===== config.mk =====
export PLATFORM = ihp-sg13g2
export DESIGN_NAME = puf_chal_framer
export DESIGN_NICKNAME = d
export VERILOG_FILES = /design/src/rtl/puf_chal_framer.sv
export SDC_FILE = /design/constraint.sdc
export NUM_CORES = 1
export LEC_CHECK = 0
export ABC_AREA = 1
export BUFFER_PORTS_ARGS = -buffer_cell sg13g2_buf_2
export CAP_MARGIN = 40
export CORE_MARGIN = 35
export CORE_UTILIZATION = 45
export CTS_BUF_LIST = sg13g2_buf_8
export CTS_CLUSTER_DIAMETER = 200
export DETAILED_ROUTE_END_ITERATION = 12
export PLACE_DENSITY = 0.67
export SLEW_MARGIN = 25
export SYNTH_ARGS = -nofsm -noshare
export SYNTH_HDL_FRONTEND = slang
export SYNTH_SLANG_ARGS = --single-unit

===== constraint.sdc =====
create_clock -name clk -period 3.6 [get_ports clk]
set_input_delay 0.72 -clock clk [delete_from_list [all_inputs] [get_ports clk]]
set_output_delay 0.72 -clock clk [all_outputs]
set_load 0.02 [all_outputs]

===== src/rtl/puf_chal_framer.sv =====
// puf_chal_framer: host-byte to PUF-challenge framer.
// Frame layout: header, channel, CHAL_W/8 payload bytes (LSB first), and then
// an XOR checksum byte for normal frames only. A debug frame carries no checksum.
// Optional feature macro: PUF_FRAME_TIMEOUT_EN enables the inter-byte timeout.
//
// Handshakes: a byte moves on s_valid && s_ready, and a challenge moves on
// m_valid && m_ready. A producer holds valid and its data stable until the
// matching ready is seen. s_ready is low only while a challenge waits in OUT.
module puf_chal_framer #(
  parameter int         BYTE_W      = 8,
  parameter int         CHAL_W      = 128,
  parameter int         NUM_PUF     = 4,
  parameter logic [7:0] NORM_MOD    = 8'd34,
  parameter logic [7:0] DEBUG_MOD   = 8'd133,
  parameter int         TIMEOUT_CYC = 1024
) (
  input  logic                       clk,
  input  logic                       rst_n,
  input  logic                       s_valid,
  output logic                       s_ready,
  input  logic [BYTE_W-1:0]          s_data,
  output logic                       m_valid,
  input  logic                       m_ready,
  output logic [CHAL_W-1:0]          m_chal,
  output logic [$clog2(NUM_PUF)-1:0] m_ch,
  output logic                       m_debug,
  output logic                       err_pulse,
  output logic [1:0]                 err_code
);

  localparam int NBYTES = CHAL_W / BYTE_W;
  localparam int CNT_W  = $clog2(NBYTES);
  localparam int CH_W   = $clog2(NUM_PUF);
  localparam logic [CNT_W-1:0]  LAST_CNT  = CNT_W'(NBYTES - 1);
  localparam logic [BYTE_W:0]   NUM_PUF_B = (BYTE_W + 1)'(NUM_PUF);

  // Parameter sanity, caught at elaboration.
  if (BYTE_W != 8 || (CHAL_W % 8) != 0 || CHAL_W < 16 || NUM_PUF < 2 || TIMEOUT_CYC < 1)
  begin : g_bad_param
    $error("puf_chal_framer: illegal parameter combination");
  end

  typedef enum logic [2:0] {
    ST_IDLE    = 3'd0,
    ST_CHAN    = 3'd1,
    ST_PAYLOAD = 3'd2,
    ST_CSUM    = 3'd3,
    ST_OUT     = 3'd4
  } state_t;

  state_t              state_q, state_d;
  logic [CNT_W-1:0]    cnt_q, cnt_d;
  logic [BYTE_W-1:0]   xor_q, xor_d;
  logic [CHAL_W-1:0]   chal_buf_q, chal_buf_d;
  logic [CH_W-1:0]     ch_buf_q, ch_buf_d;
  logic                dbg_buf_q, dbg_buf_d;
  logic [CHAL_W-1:0]   m_chal_q, m_chal_d;
  logic [CH_W-1:0]     m_ch_q, m_ch_d;
  logic                m_debug_q, m_debug_d;
  logic                err_pulse_q, err_pulse_d;
  logic [1:0]          err_code_q, err_code_d;
  logic                accept;

`ifdef PUF_FRAME_TIMEOUT_EN
  localparam int TO_W = $clog2(TIMEOUT_CYC + 1);
  localparam logic [TO_W-1:0] TO_LAST = TO_W'(TIMEOUT_CYC - 1);
  logic [TO_W-1:0]     to_cnt_q, to_cnt_d;
`endif

  assign accept = s_valid && s_ready;

  // State register; reset drops any partial frame at once.
  always_ff @(posedge clk or negedge rst_n) begin
    if (!rst_n) state_q <= ST_IDLE;
    else        state_q <= state_d;
  end

  // Datapath registers: frame assembly buffers and registered outputs.
  always_ff @(posedge clk or negedge rst_n) begin
    if (!rst_n) begin
      cnt_q       <= '0;
      xor_q       <= '0;
      chal_buf_q  <= '0;
      ch_buf_q    <= '0;
      dbg_buf_q   <= 1'b0;
      m_chal_q    <= '0;
      m_ch_q      <= '0;
      m_debug_q   <= 1'b0;
      err_pulse_q <= 1'b0;
      err_code_q  <= 2'd0;
`ifdef PUF_FRAME_TIMEOUT_EN
      to_cnt_q    <= '0;
`endif
    end else begin
      cnt_q       <= cnt_d;
      xor_q       <= xor_d;
      chal_buf_q  <= chal_buf_d;
      ch_buf_q    <= ch_buf_d;
      dbg_buf_q   <= dbg_buf_d;
      m_chal_q    <= m_chal_d;
      m_ch_q      <= m_ch_d;
      m_debug_q   <= m_debug_d;
      err_pulse_q <= err_pulse_d;
      err_code_q  <= err_code_d;
`ifdef PUF_FRAME_TIMEOUT_EN
      to_cnt_q    <= to_cnt_d;
`endif
    end
  end

  // Next-state and frame parsing: a byte is consumed only when it is accepted.
  always_comb begin
    state_d     = state_q;
    cnt_d       = cnt_q;
    xor_d       = xor_q;
    chal_buf_d  = chal_buf_q;
    ch_buf_d    = ch_buf_q;
    dbg_buf_d   = dbg_buf_q;
    m_chal_d    = m_chal_q;
    m_ch_d      = m_ch_q;
    m_debug_d   = m_debug_q;
    err_pulse_d = 1'b0;
    err_code_d  = err_code_q;

    case (state_q)
      ST_IDLE: begin
        if (accept) begin
          if (s_data == NORM_MOD || s_data == DEBUG_MOD) begin
            state_d   = ST_CHAN;
            dbg_buf_d = (s_data == DEBUG_MOD);
            xor_d     = s_data;
          end else begin
            err_pulse_d = 1'b1;
            err_code_d  = 2'd1;
          end
        end
      end
      ST_CHAN: begin
        if (accept) begin
          if ({1'b0, s_data} < NUM_PUF_B) begin
            state_d  = ST_PAYLOAD;
            ch_buf_d = s_data[CH_W-1:0];
            xor_d    = xor_q ^ s_data;
            cnt_d    = '0;
          end else begin
            state_d     = ST_IDLE;
            xor_d       = '0;
            cnt_d       = '0;
            err_pulse_d = 1'b1;
            err_code_d  = 2'd2;
          end
        end
      end
      ST_PAYLOAD: begin
        if (accept) begin
          chal_buf_d[BYTE_W*cnt_q +: BYTE_W] = s_data;
          xor_d = xor_q ^ s_data;
          if (cnt_q == LAST_CNT) begin
            cnt_d   = '0;
            state_d = dbg_buf_q ? ST_OUT : ST_CSUM;
          end else begin
            cnt_d = cnt_q + 1'b1;
          end
        end
      end
      ST_CSUM: begin
        if (accept) begin
          xor_d = '0;
          if (s_data == xor_q) begin
            state_d = ST_OUT;
          end else begin
            state_d     = ST_IDLE;
            err_pulse_d = 1'b1;
            err_code_d  = 2'd3;
          end
        end
      end
      ST_OUT: begin
        if (m_ready) begin
          state_d = ST_IDLE;
          xor_d   = '0;
          cnt_d   = '0;
        end
      end
      default: begin
        state_d = ST_IDLE;
        xor_d   = '0;
        cnt_d   = '0;
      end
    endcase

`ifdef PUF_FRAME_TIMEOUT_EN
    // Stall counter runs only mid-frame; any accepted byte restarts it.
    to_cnt_d = '0;
    if ((state_q == ST_CHAN || state_q == ST_PAYLOAD || state_q == ST_CSUM) && !accept) begin
      if (to_cnt_q == TO_LAST) begin
        state_d     = ST_IDLE;
        xor_d       = '0;
        cnt_d       = '0;
        err_pulse_d = 1'b1;
        err_code_d  = 2'd0;
      end else begin
        to_cnt_d = to_cnt_q + 1'b1;
      end
    end
`endif

    // Outputs load only on entry to OUT so they stay stable while m_valid is high.
    if (state_d == ST_OUT && state_q != ST_OUT) begin
      m_chal_d  = chal_buf_d;
      m_ch_d    = ch_buf_d;
      m_debug_d = dbg_buf_d;
    end
  end

  // Output decode from the current state and registered datapath.
  always_comb begin
    s_ready   = (state_q != ST_OUT);
    m_valid   = (state_q == ST_OUT);
    m_chal    = m_chal_q;
    m_ch      = m_ch_q;
    m_debug   = m_debug_q;
    err_pulse = err_pulse_q;
    err_code  = err_code_q;
  end

endmodule


===== ihp-sg13g2_excerpts/config.mk =====
# Some lines of ihp-sg13g2/config.mk
# A value set with ?= is a default, which the design's own settings replace.
export DONT_USE_CELLS += \
sg13g2_lgcp_1 \
sg13g2_sighold \
sg13g2_slgcp_1 \
sg13g2_dfrbp_2
export IO_PLACER_V ?= Metal2
export IO_PLACER_H ?= Metal3
export MIN_ROUTING_LAYER    ?= Metal2
export MAX_ROUTING_LAYER    ?= Metal5

===== ihp-sg13g2_excerpts/tech.lef =====
# Some lines of ihp-sg13g2/lef/sg13g2_tech.lef
LAYER Metal2
  TYPE ROUTING ;
  DIRECTION VERTICAL ;
  PITCH 0.48 ;
  WIDTH 0.20 ;
END Metal2
LAYER Metal3
  TYPE ROUTING ;
  DIRECTION HORIZONTAL ;
  PITCH 0.42 ;
  WIDTH 0.20 ;
END Metal3
LAYER Metal4
  TYPE ROUTING ;
  DIRECTION VERTICAL ;
  PITCH 0.48 ;
  WIDTH 0.20 ;
END Metal4
LAYER Metal5
  TYPE ROUTING ;
  DIRECTION HORIZONTAL ;
  PITCH 0.42 ;
  WIDTH 0.20 ;
END Metal5
# Some lines of ihp-sg13g2/lef/sg13g2_stdcell.lef
SITE CoreSite
  CLASS CORE ;
  SIZE 0.48 BY 3.78 ;
END CoreSite

===== ihp-sg13g2_excerpts/setRC.tcl =====
# Some lines of ihp-sg13g2/setRC.tcl
# Resistance in kohm and capacitance in pF, per um of wire. Final timing uses extracted values instead.
set_layer_rc -layer Metal2 -resistance 2.53519E-03 -capacitance 1.69121E-04
set_layer_rc -layer Metal3 -resistance 1.54329E-03 -capacitance 1.82832E-04
set_layer_rc -layer Metal4 -resistance 6.31424E-04 -capacitance 1.66454E-04
set_layer_rc -layer Metal5 -resistance 6.84051E-04 -capacitance 8.57431E-05
set_wire_rc -signal -resistance 2.07259E-03 -capacitance 1.73072E-04
set_wire_rc -clock -resistance 2.48603E-03 -capacitance 1.44812E-04

===== ihp-sg13g2_excerpts/cells.lib =====
/* Excerpt of the cell library that the flow read, with its values unchanged. It holds, for a
   selection of cell families, the type with the most instances after synthesis. Some cells of the
   worst setup path after layout are included. Delay tables are given for some arcs of that path.
   Everything else is left out. */
/* ihp-sg13g2/lib/sg13g2_stdcell_typ_1p20V_25C.lib */
library (sg13g2_stdcell_typ_1p20V_25C) {
  delay_model : table_lookup;
  capacitive_load_unit (1,pf);
  leakage_power_unit : "1pW";
  time_unit : "1ns";
  voltage_unit : "1V";
  input_threshold_pct_fall : 50;
  input_threshold_pct_rise : 50;
  nom_temperature : 25;
  nom_voltage : 1.2;
  output_threshold_pct_fall : 50;
  output_threshold_pct_rise : 50;
  slew_lower_threshold_pct_fall : 20;
  slew_lower_threshold_pct_rise : 20;
  slew_upper_threshold_pct_fall : 80;
  slew_upper_threshold_pct_rise : 80;
  operating_conditions (sg13g2_stdcell_typ_1p20V_25C) {
    process : 1;
    temperature : 25;
    voltage : 1.2;
  }
  lu_table_template (TIMING_DELAY_7x7ds1) {
    variable_1 : input_net_transition;
    variable_2 : total_output_net_capacitance;
  }
  cell (sg13g2_buf_1) {
    area : 7.2576;
    cell_leakage_power : 110.317;
    pin (X) {
      direction : "output";
      function : "A";
    }
    pin (A) {
      direction : "input";
      capacitance : 0.00226339;
    }
  }
  cell (sg13g2_dfrbpq_1) {
    area : 48.9888;
    cell_leakage_power : 510.516;
    pin (Q) {
      direction : "output";
      function : "IQ";
    }
    pin (CLK) {
      direction : "input";
      capacitance : 0.00276968;
    }
    pin (D) {
      direction : "input";
      capacitance : 0.00141962;
    }
    pin (RESET_B) {
      direction : "input";
      capacitance : 0.00508666;
    }
    ff (IQ,IQN) {
      clear : "RESET_B'";
      clocked_on : "CLK";
      next_state : "D";
    }
  }
  cell (sg13g2_nand2_1) {
    area : 7.2576;
    cell_leakage_power : 81.2456;
    pin (Y) {
      direction : "output";
      function : "!(A*B)";
    }
    pin (A) {
      direction : "input";
      capacitance : 0.00288593;
    }
    pin (B) {
      direction : "input";
      capacitance : 0.00297812;
    }
  }
  cell (sg13g2_nand3_1) {
    area : 9.072;
    pin (Y) {
      direction : "output";
      function : "!(A*B*C)";
      timing () {
        related_pin : "C";
        timing_sense : negative_unate;
        timing_type : combinational;
        cell_fall (TIMING_DELAY_7x7ds1) {
          index_1 ("0.0186, 0.0966, 0.174, 0.3294, 0.6408, 1.263, 2.5074");
          index_2 ("0.001, 0.0234, 0.039, 0.0648, 0.108, 0.18, 0.3");
          values ( \
            "0.0571511, 0.192513, 0.285443, 0.439264, 0.696317, 1.12471, 1.839", \
            "0.0828929, 0.223763, 0.317191, 0.471129, 0.728545, 1.15743, 1.87152", \
            "0.099889, 0.250183, 0.344842, 0.499122, 0.756678, 1.18554, 1.8998", \
            "0.123249, 0.295429, 0.395541, 0.55316, 0.811579, 1.24064, 1.95658", \
            "0.153729, 0.37037, 0.482429, 0.65214, 0.919915, 1.35218, 2.06685", \
            "0.191117, 0.4857, 0.621321, 0.817591, 1.11162, 1.56554, 2.29138", \
            "0.248953, 0.650458, 0.832689, 1.07665, 1.42319, 1.93123, 2.70611" \
          );
        }
      }
    }
    pin (A) {
      direction : "input";
      capacitance : 0.00287977;
    }
    pin (B) {
      direction : "input";
      capacitance : 0.00300949;
    }
    pin (C) {
      direction : "input";
      capacitance : 0.00297917;
    }
  }
  cell (sg13g2_nor2_2) {
    area : 10.8864;
    pin (Y) {
      direction : "output";
      function : "!(A+B)";
      timing () {
        related_pin : "A";
        timing_sense : negative_unate;
        timing_type : combinational;
        cell_rise (TIMING_DELAY_7x7ds1) {
          index_1 ("0.0186, 0.0966, 0.174, 0.3294, 0.6408, 1.263, 2.5074");
          index_2 ("0.001, 0.0234, 0.039, 0.0648, 0.108, 0.18, 0.3");
          values ( \
            "0.0393946, 0.106203, 0.15156, 0.226241, 0.351065, 0.55913, 0.905332", \
            "0.0627281, 0.136898, 0.183051, 0.258155, 0.383367, 0.591488, 0.938075", \
            "0.0745904, 0.16073, 0.209575, 0.286174, 0.411712, 0.620061, 0.966714", \
            "0.0886413, 0.198483, 0.254663, 0.338018, 0.468399, 0.678387, 1.02547", \
            "0.103554, 0.253653, 0.325128, 0.424193, 0.570256, 0.792368, 1.14477", \
            "0.12346, 0.326083, 0.422011, 0.551189, 0.728166, 0.984079, 1.36435", \
            "0.151259, 0.4223, 0.551574, 0.725507, 0.961217, 1.27751, 1.72753" \
          );
        }
      }
    }
    pin (A) {
      direction : "input";
      capacitance : 0.00580332;
    }
    pin (B) {
      direction : "input";
      capacitance : 0.00560432;
    }
  }
}

---- Yosys cells after proc, flatten, opt, wreduce, memory -nomap -nowiden ----
Index checks and enable logic that the tools add are counted.
Widths: inputs -> output; s select.
storage, ports and cells
  register bits after elaboration ......... 280
  input bits .............................. 12
  output and inout bits ................... 136
  word-level logic and storage cells ...... 93
operators by class
  $add $sub $neg .......................... 2
  magnitude comparators ................... 1
  equal/unequal tests ..................... 19
  shifts and indexed selects .............. 2
  multiplexer cells ....................... 47
  bitwise operators ....................... 2
  reduce and logical (&&, ||, !) cells .... 9
operator list
  cell                      count
  $mux 128                  2
  $bwmux 128                1
  $shift 8x34->128 const A  1
  $shiftx 8x34->128         1
  $mux 8                    7
  $pmux 8 s5                1
  $neg 7->34                1
  $mux 3                    9
  $mux 2                    10
  $mux 4                    4
  $ne 2x2->1 const B        8
  $pmux 4 s4                1
  $pmux 3 s5                1
  $mux 1                    9
  $eq 8x6->1 const B        1
  $eq 8x8->1                1
  $eq 8x8->1 const B        1
  $lt 8x3->1 const B        1
  $xor 8x8->8               1
  $reduce_and 7->1          1
  $eq 3x2->1 const B        2
  $eq 3x3->1 const B        2
  $pmux 2 s3                1
  $reduce_and 6->1          1
  other kinds (13)          14

---- Logic depth before layout (Yosys ltp) ----
  depth in word-level cells ............... 7
  depth in mapped cells ................... 18
  mapped depth without buffers ............ 11

---- Least setup slack after synthesis ----
Ideal clock, no wire load.
  path kind ............................... input to register
  start ................................... in s_data[0]
  end ..................................... reg m_chal_q[118], in the netlist m_chal[118]
  library setup time ...................... 119 ps
  arrival ................................. 1690 ps
  required time ........................... 3481 ps
  slack ................................... 1791 ps
  stages .................................. 14
  buffers on the path ..................... 5
  cell sequence ........................... buf_1 -> xor2_1 -> nor2_1 -> nand2_1 -> nor2_1 -> nand3_1 -> nand2_1 -> buf_8 -> nand2_2 -> buf_4 -> buf_16 -> buf_8 -> nand2_2 -> nand2_2
on the way
  longest elaborated chain between the ends .. 7
  elaborated cells on any way between the ends .. 18
  classes of those cells .................. order compare: 1; eq/ne: 4; shift: 1; mux: 10; reduce/logical: 2
ends and longest elaborated chain
  what                                                RTL line  RTL
  start, declared                                     21        input logic [BYTE_W-1:0] s_data,
  branches (longest 7 deep; another with $lt 8x3->1)  n/a
  end signal, assigned                                100       m_chal_q <= m_chal_d;
  end, declared                                       57        logic [CHAL_W-1:0] m_chal_q, m_chal_d;
Parallel ways; which one is timed is not known.
A chain may end at the register's enable or synchronous reset.

---- Final worst setup path ----
  start ................................... in s_valid
  end ..................................... reg m_chal_q[81], in the netlist m_chal[81]
on the way
  elaborated cells on any way between the ends .. 10
  classes of those cells .................. eq/ne: 1; mux: 7; reduce/logical: 2
RTL lines
  what                RTL line  RTL
  start, declared     19        input logic s_valid,
  $logic_and 1x1->1   70        assign accept = s_valid && s_ready;
  $mux 128            155       if (accept) begin
  $mux 128            125       case (state_q)
  net chal_buf_d[81]  54        logic [CHAL_W-1:0] chal_buf_q, chal_buf_d;
The timed path passes the listed nets, and every way through them passes these cells.

---- Use of the excerpt's cells after synthesis ----
instances and area
  cell              count  total area (um^2)
  nand2_1           444    3222.4
  dfrbpq_1          280    13716.9
  nand3_1           246    2231.7
  buf_1             46     333.8
  nor2_2            4      43.5
  other types (22)  318    3529.0
  all cells         1338   23077.4

---- Worst setup path after layout, arc by arc ----
Loads are pin plus wire capacitance. Wire resistance can move a delay away from a plain table lookup.
launch
  path kind ............................... input to register
  arrival at the input port ............... 0.7200 ns
arcs
  cell     timing arc  transitions  input wire delay (ns)  input slew (ns)  fanout  output load (pF)  arc delay (ns)  arrival at the output (ns)
  buf_2    A->X        rise->rise   0.0001                 0.0003           3       0.0144            0.0676          0.7878
  inv_1    A->Y        rise->fall   0.0001                 0.0390           5       0.0286            0.0955          0.8834
  nor2_2   A->Y        fall->rise   0.0006                 0.0934           2       0.0107            0.0938          0.9778
  buf_1    A->X        rise->rise   0.0001                 0.0897           8       0.0360            0.1811          1.1590
  inv_1    A->Y        rise->fall   0.0008                 0.1525           3       0.0139            0.1020          1.2618
  nor2_1   A->Y        fall->rise   0.0001                 0.0761           7       0.0348            0.2614          1.5233
  buf_1    A->X        rise->rise   0.0004                 0.2964           8       0.0298            0.2135          1.7372
  buf_1    A->X        rise->rise   0.0002                 0.1284           8       0.0319            0.1816          1.9190
  buf_1    A->X        rise->rise   0.0003                 0.1358           8       0.0358            0.1946          2.1139
  nand3_1  A->Y        rise->fall   0.0003                 0.1516           1       0.0068            0.1225          2.2367
  nand2_1  A->Y        fall->rise   0.0001                 0.1251           2       0.0063            0.0699          2.3066
  nand3_1  C->Y        rise->fall   0.0000                 0.0537           1       0.0049            0.0926          2.3992
  nand2_1  B->Y        fall->rise   0.0000                 0.0782           1       0.0032            0.0537          2.4530
at the end point
  arrival ................................. 2.4530 ns
  required time ........................... 3.7663 ns
  slack ................................... 1.3133 ns

==> results.sh <==
export IMPL_drive_gt1_share_pct=19.9
export IMPL_postSynthAreaPerCell_um2=17.2
export IMPL_synth_area_um2=23100
export IMPL_globalRouteTotalUtil_pct=7.11
export IMPL_critPathTopFamily="buffers and inverters"
export IMPL_first_pass_iters=4
export IMPL_tap_cells=0
export IMPL_cp_required_ns=3.77
export IMPL_ys_flop_type="dfrbpq_1"
export IMPL_fin_crit_ns=2.29
export IMPL_fin_crit_sh_pct=63.5
export IMPL_cts_resized_gates=0
export IMPL_tightestPinTransition_ns=0.556
export IMPL_setup_tns_ns=0
export IMPL_routedWlPerCell_um=30.6
export IMPL_vias=9781
export IMPL_drtAntennaViolNets=0
export IMPL_fp_dieW_um=296
export IMPL_critPathArrivalTime_ns=2.45
export IMPL_grt_max_degree=9
export IMPL_critPathLaunchType="input port"
export IMPL_crit_top_cell="buf_1"
export IMPL_diodes=0
export IMPL_syn_inst=1338
export IMPL_cts_buffers_inserted=44
export IMPL_row_count=59
export IMPL_crit_buf_inv=7
export IMPL_yosys_cell_types_count=27
export IMPL_areaGrowthSynthToFinish_pct=9.91
export IMPL_cts_htree_levels=3
export IMPL_rsz0062_at_grt="false"
export IMPL_wirelength_um=48700
export IMPL_maxSlewViolCount=0
export IMPL_critical_path_class="in -> reg"
export IMPL_power_mw=7.73
export IMPL_worst_clock_skew_ns=0.0112
export IMPL_yosysSeqAreaShare_pct=59.4
export IMPL_drv_fanout=0
export IMPL_drv_cap=0
export IMPL_cts_tree="built"
export IMPL_portBuffers=147
export IMPL_crit_chain="buf_2, inv_1, nor2_2, buf_1, inv_1, nor2_1, buf_1, buf_1, buf_1, nand3_1, nand2_1, nand3_1, nand2_1"
export IMPL_ys_warnings_count=1
export IMPL_clk_pin_slew_ns=0.03
export IMPL_slew_headroom_pct=77.8
export IMPL_p_per_area_nw_per_um2=305
export IMPL_cts_root_buf="buf_8"
export IMPL_pin_count=148
export IMPL_vias_per_cell=6.15
export IMPL_gp_congestion=0.518
export IMPL_die_height_um=296
export IMPL_cts_buffer_depth=3
export IMPL_setup_viol=0
export IMPL_holdCritPathClass="reg -> reg"
export IMPL_crit_path_end_kind="register"
export IMPL_hold_viol_final=0
export IMPL_hpwl_um=37900
export IMPL_worstPathMaxFanout=8
export IMPL_drc=0
export IMPL_leakage_nw=1690
export IMPL_peakVddDrop_mv=6.94
export IMPL_nNetsFinal=1599
export IMPL_ys_ff_latch=280
export IMPL_antenna_found_initial=0
export IMPL_numClockSinks=280
export IMPL_slowest_delay_ns=0.26
export IMPL_post_cts_repair_setup_buffers=0
export IMPL_worst_path_max_delay_cell="nor2_1"
export IMPL_dieArea_um2=87900
export IMPL_grt_pass1_vias=10350
export IMPL_max_freq_mhz=437
export IMPL_clock_latency_ns=0.29
export IMPL_core_um2=50400
export IMPL_synthesis_nets=1350
export IMPL_first_iter_violations=603
export IMPL_ctsHoldBuffers=0
export IMPL_status="finished, final reports clean"
export IMPL_grt_overflow=0
export IMPL_initial_core_util_pct=45.8
export IMPL_grt_first_pass_wirelength_um=74000
[state kept, by name, summed over array words and instances (netlist names)]
name        count
dbg_buf_q       1
state_q         3
xor_q           8
ch_buf_q        2
chal_buf_q    128
cnt_q           4
m_ch            2
m_chal        128
err_pulse       1
err_code        2
m_debug         1
[synthesized netlist by cell type (4+ instances only)]
cell type  instances  area share [%]
o21ai_1           38             1.5
buf_2             31             1.2
nor2_1            37             1.2
buf_16             9             1.8
nand3b_1           4            0.22
nor2_2             4            0.19
dfrbpq_1         280              59
buf_1             46             1.4
nand4_1            4            0.19
nand2_1          444              14
nor3_1             6            0.24
buf_8             10             1.0
buf_4              9            0.57
nand3_1          246             9.7
inv_1             24            0.57
a21oi_1           15            0.59
xor2_1             6            0.38
nand2_2          107             5.0
[cell usage in the layout, fill, tap and decap left out, types with 24 or more instances in the layout]
cell      count
buf_1       159
buf_2       148
buf_8        50
dfrbpq_1    280
inv_1        24
nand2_1     444
nand2_2     107
nand3_1     246
nor2_1       37
o21ai_1      38
[cell families after synthesis]
family          after synthesis  synth area share [%]
simple gates                860                  31.0
flops                       280                  59.4
buf+inv                     135                  6.82
compound gates               54                  2.14
xor+xnor                      9                 0.566
[worst register-to-register path: cells and delay by family, from the launching register on]
family / cells / stage delay, ns
simple gates: 7 / 0.92
flops: 1 / 0.23
buf+inv: 5 / 0.86
[metal layers]
metal	track usage (%)	share of wire [%]	routed length [µm]
Metal3	11.9	46	22600
Metal4	0.133	1.6	759
Metal2	16.8	52	25300
Metal5	0	0.027	13
[through the flow]
stage,setup WS [ns],area [µm²],std cells,util (%),hold slack (ns)
global route,1.22,25400,1590,50.3,0.299
finish,1.31,25400,1590,50.3,0.284
CTS,1.41,25400,1590,50.3,0.288
global placement,1.20,24200,1541,48.0,0.276
floorplan,1.79,23100,1338,-,0.272
detailed placement,1.09,24200,1541,48.0,0.278
[area by class of cell]
class | count | area (µm²)
clock buffer | 49 | 1160
inverter | 30 | 185
sequential | 280 | 13700
multi-input combinational | 923 | 7790
fill | 2884 | 25100
timing repair buffer | 308 | 2520
[final timing paths]
| kind | start | endpoint | slack [ns] | cells after the start |
|---|---|---|---|---|
| min | m_chal[51]$_DFFE_PN0P_ | m_chal[51]$_DFFE_PN0P_ | 0.28 | 2 |
| max in group asynchronous | rst_n | m_chal[72]$_DFFE_PN0P_ | 1.95 | 5 |
| max | s_valid | m_chal[81]$_DFFE_PN0P_ | 1.31 | 13 |
| min reg2reg | m_chal[51]$_DFFE_PN0P_ | m_chal[51]$_DFFE_PN0P_ | 0.28 | 2 |
| min in group asynchronous | rst_n | chal_buf_q[120]$_DFF_PN0_ | 0.85 | 2 |
| max reg2reg | state_q[1]$_DFF_PN0_ | m_chal[81]$_DFFE_PN0P_ | 1.43 | 12 |
[power breakdown]
| part | internal, mW | switching [mW] | total [mW] |
|---|---|---|---|
| Sequential | 4.91 | 0.108 | 5.02 |
| Combinational | 0.258 | 0.683 | 0.941 |
| Clock | 1.00 | 0.770 | 1.77 |
(Power assumes the default switching activity.)
